--- config.mk ---
export PLATFORM = asap7
export DESIGN_NAME = nibble_sort_ctrl
export DESIGN_NICKNAME = d
export VERILOG_FILES = /design/src/rtl/nibble_sort_pkg.sv /design/src/rtl/nibble_magcomp.sv /design/src/rtl/nibble_sort_ctrl.sv
export SDC_FILE = /design/constraint.sdc
export NUM_CORES = 1
export LEC_CHECK = 0
export BUFFER_PORTS_ARGS = -buffer_cell BUFx2_ASAP7_75t_R
export CORE_MARGIN = 1
export CORE_UTILIZATION = 45
export CORNER = BC
export DETAILED_ROUTE_END_ITERATION = 8
export GPL_TIMING_DRIVEN = 1
export MAX_ROUTING_LAYER = M5
export PLACE_DENSITY = 0.7
export SLEW_MARGIN = 25
export SYNTH_ARGS = -nofsm -noshare
export SYNTH_HDL_FRONTEND = slang
export SYNTH_SLANG_ARGS = --single-unit
--- constraint.sdc ---
# times in ps, capacitances in fF
create_clock -name clk -period 560 [get_ports clk]
set_input_delay 56 -clock clk [delete_from_list [all_inputs] [get_ports clk]]
set_output_delay 56 -clock clk [all_outputs]
set_load 0.5 [all_outputs]
--- src/rtl/nibble_sort_pkg.sv ---
`default_nettype none
// ============================================================================
// Module   : nibble_sort_pkg
// Purpose  : Shared types and constants for the nibble sort controller:
//            FSM state encoding, default block geometry and the index-width
//            helper used to size the word pointers.
// Ports    : none (package)
// Options  : SORT_SWAP_COUNT_EN (consumed by nibble_sort_ctrl)
// Revision : 1.0 - initial release
// ============================================================================
package nibble_sort_pkg;

    typedef enum logic [1:0] {
        ST_LOAD  = 2'd0,
        ST_SORT  = 2'd1,
        ST_DRAIN = 2'd2
    } state_t;

    localparam int DEF_WIDTH = 4;
    localparam int DEF_DEPTH = 4;

    // Pointer width for a block of 'depth' words.
    function automatic int idx_width(input int depth);
        return $clog2(depth);
    endfunction

endpackage : nibble_sort_pkg
`default_nettype wire

--- src/rtl/nibble_magcomp.sv ---
`default_nettype none
// ============================================================================
// Module   : nibble_magcomp
// Purpose  : Combinational unsigned magnitude comparator. Exactly one of
//            greater/less/equal is high for any pair of operands.
// Ports    : a_i, b_i        - WIDTH-bit operands
//            greater_o       - a_i >  b_i
//            less_o          - a_i <  b_i
//            equal_o         - a_i == b_i
// Revision : 1.0 - initial release
// ============================================================================
module nibble_magcomp #(
    parameter int WIDTH = 4
) (
    input  logic [WIDTH-1:0] a_i,
    input  logic [WIDTH-1:0] b_i,
    output logic             greater_o,
    output logic             less_o,
    output logic             equal_o
);

    assign greater_o = (a_i >  b_i);
    assign less_o    = (a_i <  b_i);
    assign equal_o   = (a_i == b_i);

endmodule : nibble_magcomp
`default_nettype wire

--- src/rtl/nibble_sort_ctrl.sv ---
`default_nettype none
// ============================================================================
// Module   : nibble_sort_ctrl
// Purpose  : Loads a block of DEPTH words over a valid/ready port, bubble
//            sorts it in place with one shared comparator (one compare per
//            cycle, fixed schedule, stable), then drains it ascending over a
//            valid/ready port.
// Ports    : clk, rst_n            - clock, async active-low reset
//            in_valid_i/in_ready_o/in_data_i    - load port
//            out_valid_o/out_ready_i/out_data_o/out_last_o - drain port
//            busy_o                - high while sorting or draining
//            swap_count_o          - swaps in last sort (option only)
// Options  : SORT_SWAP_COUNT_EN - adds the saturating swap counter and port
// Revision : 1.0 - initial release
// ============================================================================
module nibble_sort_ctrl
    import nibble_sort_pkg::*;
#(
    parameter int WIDTH = DEF_WIDTH,
    parameter int DEPTH = DEF_DEPTH
) (
    input  logic             clk,
    input  logic             rst_n,
    input  logic             in_valid_i,
    output logic             in_ready_o,
    input  logic [WIDTH-1:0] in_data_i,
    output logic             out_valid_o,
    input  logic             out_ready_i,
    output logic [WIDTH-1:0] out_data_o,
    output logic             out_last_o,
    output logic             busy_o
`ifdef SORT_SWAP_COUNT_EN
    ,
    output logic [7:0]       swap_count_o
`endif
);

    localparam int             IW       = idx_width(DEPTH);
    localparam logic [IW-1:0]  LAST_IDX = IW'(DEPTH - 1);
    localparam logic [IW-1:0]  LAST_CMP = IW'(DEPTH - 2);

    state_t            state_q, state_d;
    logic [WIDTH-1:0]  mem_q [DEPTH];
    logic [IW-1:0]     wr_q, rd_q, p_q, i_q;
    logic [IW-1:0]     w_i_nxt;
    logic [WIDTH-1:0]  w_a, w_b;
    logic              w_gt, w_lt, w_eq, w_swap;
    logic              w_in_hs, w_out_hs, w_load_done, w_sort_done;

    // Shared comparator always looks at the current adjacent pair.
    assign w_i_nxt = i_q + 1'b1;
    assign w_a     = mem_q[i_q];
    assign w_b     = mem_q[w_i_nxt];

    nibble_magcomp #(.WIDTH(WIDTH)) u_cmp (
        .a_i       (w_a),
        .b_i       (w_b),
        .greater_o (w_gt),
        .less_o    (w_lt),
        .equal_o   (w_eq)
    );

    // Swap only on a strict greater; equal keeps order, so the sort is stable.
    assign w_swap = (state_q == ST_SORT) && w_gt && !w_lt && !w_eq;

    assign w_in_hs     = in_valid_i && (state_q == ST_LOAD);
    assign w_out_hs    = out_ready_i && (state_q == ST_DRAIN);
    assign w_load_done = w_in_hs && (wr_q == LAST_IDX);
    assign w_sort_done = (state_q == ST_SORT) && (p_q == LAST_CMP) && (i_q == LAST_CMP);

    // ---------------- FSM ----------------
    always_ff @(posedge clk or negedge rst_n) begin
        if (!rst_n) state_q <= ST_LOAD;
        else        state_q <= state_d;
    end

    always_comb begin
        state_d = state_q;
        case (state_q)
            ST_LOAD:  if (w_load_done) state_d = ST_SORT;
            ST_SORT:  if (w_sort_done) state_d = ST_DRAIN;
            ST_DRAIN: if (w_out_hs && (rd_q == LAST_IDX)) state_d = ST_LOAD;
            default:  state_d = ST_LOAD;
        endcase
    end

    // ---------------- Datapath ----------------
    always_ff @(posedge clk or negedge rst_n) begin
        if (!rst_n) begin
            for (int k = 0; k < DEPTH; k++) mem_q[k] <= '0;
            wr_q <= '0;
            rd_q <= '0;
            p_q  <= '0;
            i_q  <= '0;
        end else begin
            if (w_in_hs) begin
                mem_q[wr_q] <= in_data_i;
                wr_q        <= (wr_q == LAST_IDX) ? '0 : wr_q + 1'b1;
            end
            if (state_q == ST_SORT) begin
                if (w_swap) begin
                    mem_q[i_q]     <= w_b;
                    mem_q[w_i_nxt] <= w_a;
                end
                // Inner index wraps each pass; pass counter wraps after the last pass.
                if (i_q == LAST_CMP) begin
                    i_q <= '0;
                    p_q <= (p_q == LAST_CMP) ? '0 : p_q + 1'b1;
                end else begin
                    i_q <= w_i_nxt;
                end
            end
            if (w_out_hs) begin
                rd_q <= (rd_q == LAST_IDX) ? '0 : rd_q + 1'b1;
            end
        end
    end

    // ---------------- Outputs ----------------
    assign in_ready_o  = (state_q == ST_LOAD);
    assign out_valid_o = (state_q == ST_DRAIN);
    assign out_data_o  = (state_q == ST_DRAIN) ? mem_q[rd_q] : '0;
    assign out_last_o  = (state_q == ST_DRAIN) && (rd_q == LAST_IDX);
    assign busy_o      = (state_q == ST_SORT) || (state_q == ST_DRAIN);

`ifdef SORT_SWAP_COUNT_EN
    logic [7:0] swap_cnt_q;

    // Cleared on the edge that enters SORT; held until the next sort starts.
    always_ff @(posedge clk or negedge rst_n) begin
        if (!rst_n)                                 swap_cnt_q <= '0;
        else if (w_load_done)                       swap_cnt_q <= '0;
        else if (w_swap && (swap_cnt_q != 8'hFF))   swap_cnt_q <= swap_cnt_q + 8'd1;
    end

    assign swap_count_o = swap_cnt_q;
`endif

endmodule : nibble_sort_ctrl
`default_nettype wire
Word level (Yosys, flattened, before mapping) --
Index checks and enable logic that the tools add are counted.
Word-level totals: flip-flop bits (word level) 26, output and inout bits 8
Operators by class: $add $sub $neg 4, magnitude comparators 9, equal/unequal tests 10, muxes and demuxes 30, bitwise gates (word level) 4, reductions and logical operators 19
Operators with widths (number):
- 16-bit bitwise mux | 3
- 16-bit 2-to-1 mux | 3
- 4-bit 2-to-1 mux | 10
- 4-bit binary-select mux with 2-bit select | 3
- 4-bit demux with 2-bit select | 3
- 2-bit 2-to-1 mux | 7
- 1-bit logical AND | 13
- 3-bit greater-or-equal comparator, second input constant | 4
- 2-bit inverter with 3-bit output | 4
- 2-bit equality test, second input constant | 5
- 3-bit by 1-bit less-than comparator with 1-bit output, second input constant | 3
- 2-bit by 1-bit adder with 2-bit output, second input constant | 4
- 2-bit one-hot mux with 3 select lines | 1
- 4-bit equality test | 1
- 4-bit > comparator | 1
- 4-bit less-than comparator | 1
- 2-bit by 1-bit inequality test with 1-bit output, second input constant | 2
- 3-bit AND reduction | 1
- 2-bit by 1-bit equality test with 1-bit output, second input constant | 1
- 1-bit zero test | 2
- 2-bit zero test | 1
- 2-bit inequality test, second input constant | 1
- 2-bit AND reduction | 1
- 1-bit logical OR | 1

Depth between registers and ports, before layout --
depth in word-level cells 11, depth in mapped cells 9

Modules after synthesis --
Synthesis repeated with hierarchy kept, for this count alone.
Second synthesis, totals: cell total of the unflattened synthesis 258, area, all modules 31.814 um2
By module, submodules not included:
- nibble_sort_ctrl | times used 1, cells each 240, area each 29.889 um2
- nibble_magcomp | times used 1, cells each 18, area each 1.925 um2

Worst setup path before layout --
Ideal clock, no wire load.
kind reg-to-reg, start reg i_q[0], end reg mem_q[13] in the netlist's numbering, library setup time 14.7 ps, arrival 210.3 ps, required time 545.3 ps, slack 335.0 ps, stages on the path, launching flop included 9, path buffers 2, clock period less this slack 225.0 ps, path through DFFASRHQNx1 BUFx2 NAND2x1 OA211x2 AO21x1 AND2x2 BUFx2 AND3x1 AO21x2
On the way: word-level cells in the longest chain between the ends 11, elaborated cells between the ends (all ways) 31, classes of those cells add/sub: 1; order compare: 6; eq/ne: 1; mux: 14; bitwise: 2; reduce/logical: 7
RTL lines:
- start: declaration | line nibble_sort_ctrl.sv:44 | logic [IW-1:0] wr_q, rd_q, p_q, i_q;
- start signal: assignment | line nibble_sort_ctrl.sv:110 | i_q <= w_i_nxt;
- 2-bit by 1-bit adder with 2-bit output | line nibble_sort_ctrl.sv:51 | assign w_i_nxt = i_q + 1'b1;
- 2-bit inverter with 3-bit output (not written as such) | line nibble_sort_ctrl.sv:53, nibble_sort_ctrl.sv:103
- 4-bit binary-select mux with 2-bit select | line nibble_sort_ctrl.sv:53 | assign w_b = mem_q[w_i_nxt];
- 4-bit 2-to-1 mux (not written as such) (2 in a row) | line nibble_sort_ctrl.sv:53
- 4-bit > comparator / 4-bit less-than comparator (equally long branches) | line nibble_magcomp.sv:22, nibble_magcomp.sv:23
- 1-bit logical AND / 1-bit zero test (equally long branches) | line nibble_sort_ctrl.sv:64 | assign w_swap = (state_q == ST_SORT) && w_gt && !w_lt && !w_eq;
- 1-bit logical AND (2 in a row) | line nibble_sort_ctrl.sv:64
- 16-bit 2-to-1 mux * | line nibble_sort_ctrl.sv:101 | if (w_swap) begin
- 16-bit 2-to-1 mux * | line nibble_sort_ctrl.sv:100 | if (state_q == ST_SORT) begin
- end signal: indexed assignment | line nibble_sort_ctrl.sv:97 | mem_q[wr_q] <= in_data_i;
- end signal: indexed assignment | line nibble_sort_ctrl.sv:102 | mem_q[i_q] <= w_b;
- end signal: indexed assignment | line nibble_sort_ctrl.sv:103 | mem_q[w_i_nxt] <= w_a;
- end: declaration | line nibble_sort_ctrl.sv:43 | logic [WIDTH-1:0] mem_q [DEPTH];
Every way passes the cells marked *; elsewhere a longest branch is shown, timed or not. The select of a mux whose other input is x is not followed. A chain may end at the register's enable or synchronous reset.

Final worst setup path --
start reg i_q[0], end reg mem_q[12] in the netlist's numbering
The elaborated chain is that of the path after synthesis.

==> impl_metrics.json <==
{
  "ios": 16,
  "wirelength_um": 697,
  "relSlewSlack_pct": 38.91,
  "hold_path_class": "input port to asynchronous set/reset pin",
  "required_ps": 585,
  "place_area_um2": 34.26,
  "grt_pass1_wl_um": 1090,
  "max_stage_delay_ps": 123,
  "gp_congestion": 0.6337,
  "critPathLaunchType": "flop",
  "row_count": 30,
  "synth_area_um2": 31.43,
  "grtUsagem3_pct": 15.04,
  "drt_iter0_drc": 65,
  "path_class": "flop to flop",
  "die_w_um": 10.36,
  "vdd_ir_drop_max_uv": 2913,
  "initial_core_util_pct": 46.67,
  "leakage_nw": 17.56,
  "path_cells": "INVx2 -> OA211x2 -> AO21x1 -> MAJx2 -> AO21x2 -> NAND2x2 -> OA21x2",
  "cap_violations": 0,
  "outcome": "finished, final reports clean",
  "worstMarginPinSlew_ps": 195.5,
  "grt.total_usage_pct": 10.22,
  "synth_seq_cells": 26,
  "grt_use_m2_pct": 20.20,
  "port_buffers": 15,
  "final_cell_mix": "36 x AO21x1, 29 x OA21x2, 26 x INVx1, 26 x DFFASRHQNx1, 26 x TIEHIx1",
  "first_pass_iters": 4,
  "drive_gt1_share_pct": 33.22,
  "core_area_um2": 67.36,
  "fmax_mhz": 2873,
  "finalHoldViolCount": 0,
  "fill_cells": 407,
  "wl_per_cell_um": 1.997,
  "layout.nets": 298,
  "netlist_instances": 258,
  "clock-root-buffer": "BUFx2",
  "setup-tns-final_ps": 0,
  "num_antenna_cells": 0,
  "place_ws_ps": 229.5,
  "dieArea_um2": 107.3,
  "layout_worst_path_cycle_share_pct": 62.16,
  "powerDensity_nw_per_um2": 19970,
  "h-tree-depth": 1,
  "skew_ps": 4.128,
  "cts.sinks": 26,
  "postCtsHoldBufs": 0,
  "slew_viol_final": 0,
  "yosysUniqueCellTypes": 32,
  "rsz0062_at_grt": "false",
  "ant_nets": 0,
  "die_y_um": 10.36,
  "cts_setup_buffers": 0,
  "top_usage_layer": "M2",
  "cts_made_buffers": 3,
  "postSynthAreaPerCell_um2": 0.1218,
  "cts_resized": 0,
  "period_needed_ps": 348.1,
  "grt_use_m4_pct": 1.376,
  "synth-async-reset-ratio_pct": 100.0,
  "p_total_uw": 690.1,
  "vias": 2566,
  "grt_pass1_vias": 2155,
  "clk_pin_slew_ps": 34,
  "via_per_inst": 7.352,
  "ys_seq_area_share_pct": 31.35,
  "final_area_um2": 34.55,
  "area_delta_synth_final_pct": 9.927,
  "worstPathArrival_ps": 373,
  "final_core_util_pct": 51.30,
  "grt_start_max_net_pins": 33,
  "hold_slack_ps": 22.51,
  "overflow": 0,
  "cp_max_fo": 32,
  "drc": 0,
  "ys_warn_count": 1,
  "setup_ws_ps": 211.9,
  "crit_path_top_delay_cell": "DFFASRHQNx1",
  "ys.flop_type": "DFFASRHQNx1",
  "final-setup-viol-count": 0,
  "cts_tree": "done",
  "dpl.cell_count": 345,
  "fin_cells": 349,
  "clk_path_buf_depth": 2,
  "critPathCaptureType": "flop",
  "mostFrequentLayoutCell": "AO21x1",
  "insertion_delay_ps": 38,
  "dp_hpwl_um": 526.3
}
worst max-delay path, delay by kind of cell, from the launching register on:
family | cells | cell delay [ps]
fa+ha+maj | 1 | 23
buf+inv | 1 | 37
flops | 1 | 123
compound gates | 4 | 104
simple gates | 1 | 31
path summary, 6_finish.rpt:
check                           slack, ps                      to  depth (start not counted)          startpoint
worst min register to register         51  state_q[1]$_DFFE_PN0P_                          1  p_q[0]$_DFFE_PN0P_
max in group asynchronous             513      mem_q[4]$_DFF_PN0_                          1               rst_n
min in group clk                       45     wr_q[0]$_DFFE_PN0P_                          3          in_valid_i
worst max register to register        212     mem_q[12]$_DFF_PN0_                          7  i_q[0]$_DFFE_PN0P_
worst min-delay path                   23     wr_q[1]$_DFFE_PN0P_                          1               rst_n
worst max-delay path                  212     mem_q[12]$_DFF_PN0_                          7  i_q[0]$_DFFE_PN0P_
power by group:
| part | leakage, nW | switching, mW | internal (mW) |
|---|---|---|---|
| Sequential | 2.99 | 0.0795 | 0.121 |
| Clock | 0.179 | 0.0221 | 0.00846 |
| Combinational | 14.4 | 0.217 | 0.242 |
area by class of cell:
type / instances / area, um^2 / area share [%]
Inverter: 28 / 1.268 / 3.671
Multi-Input combinational cell: 190 / 19.16 / 55.44
Tap cell: 60 / 1.750 / 5.063
Clock inverter: 1 / 0.07290 / 0.2110
Sequential cell: 26 / 9.856 / 28.52
Clock buffer: 3 / 0.2187 / 0.6329
Timing Repair Buffer: 15 / 1.094 / 3.165
Tie cell: 26 / 1.137 / 3.291
flip-flops by register name, summed over array words and instances, names as in the netlist:
name and cells:
p_q 2, rd_q 2, state_q 2, wr_q 2
mem_q 16, i_q 2
metal layers:
| layer | wire [um] | part of all wire (%) |
|---|---|---|
| M7 | 0 | 0 |
| M2 | 279 | 40 |
| M3 | 333 | 48 |
| M6 | 0 | 0 |
| M4 | 71 | 10 |
| M5 | 12 | 1.7 |
cell usage after synthesis, types with 2 or more instances:
cell type / n / area [um^2]
NAND2x2: 2 / 0.2916
AND2x2: 9 / 0.7873
AOI21x1: 2 / 0.2333
BUFx2: 10 / 0.7290
AO222x2: 3 / 0.5249
NOR2x1: 6 / 0.5249
OR2x2: 6 / 0.5249
AND4x1: 10 / 1.021
OA211x2: 13 / 1.516
OA21x2: 29 / 2.960
AND3x1: 12 / 1.050
AO21x1: 36 / 3.149
OR4x1: 2 / 0.2041
NAND2x1: 22 / 1.925
OAI22x1: 4 / 0.5832
BUFx6f: 2 / 0.2916
XNOR2x2: 3 / 0.4811
AO21x2: 9 / 0.9185
OR3x1: 12 / 1.050
INVx1: 26 / 1.137
DFFASRHQNx1: 26 / 9.856
AO221x1: 4 / 0.5832
kinds of logic (layout without fill, tap and decap cells):
kind of cell	count (synthesis)	after routing	synth area share, %
other	1	26	0.1391
flip-flops	26	26	31.35
AND/OR/NAND/NOR	82	82	23.98
AO/OA/AOI/OAI	104	104	35.02
XOR/XNOR	3	3	1.531
buffers and inverters	41	47	7.560
adder cells (fa/ha/maj)	1	1	0.4174
(Power assumes the default switching activity.)
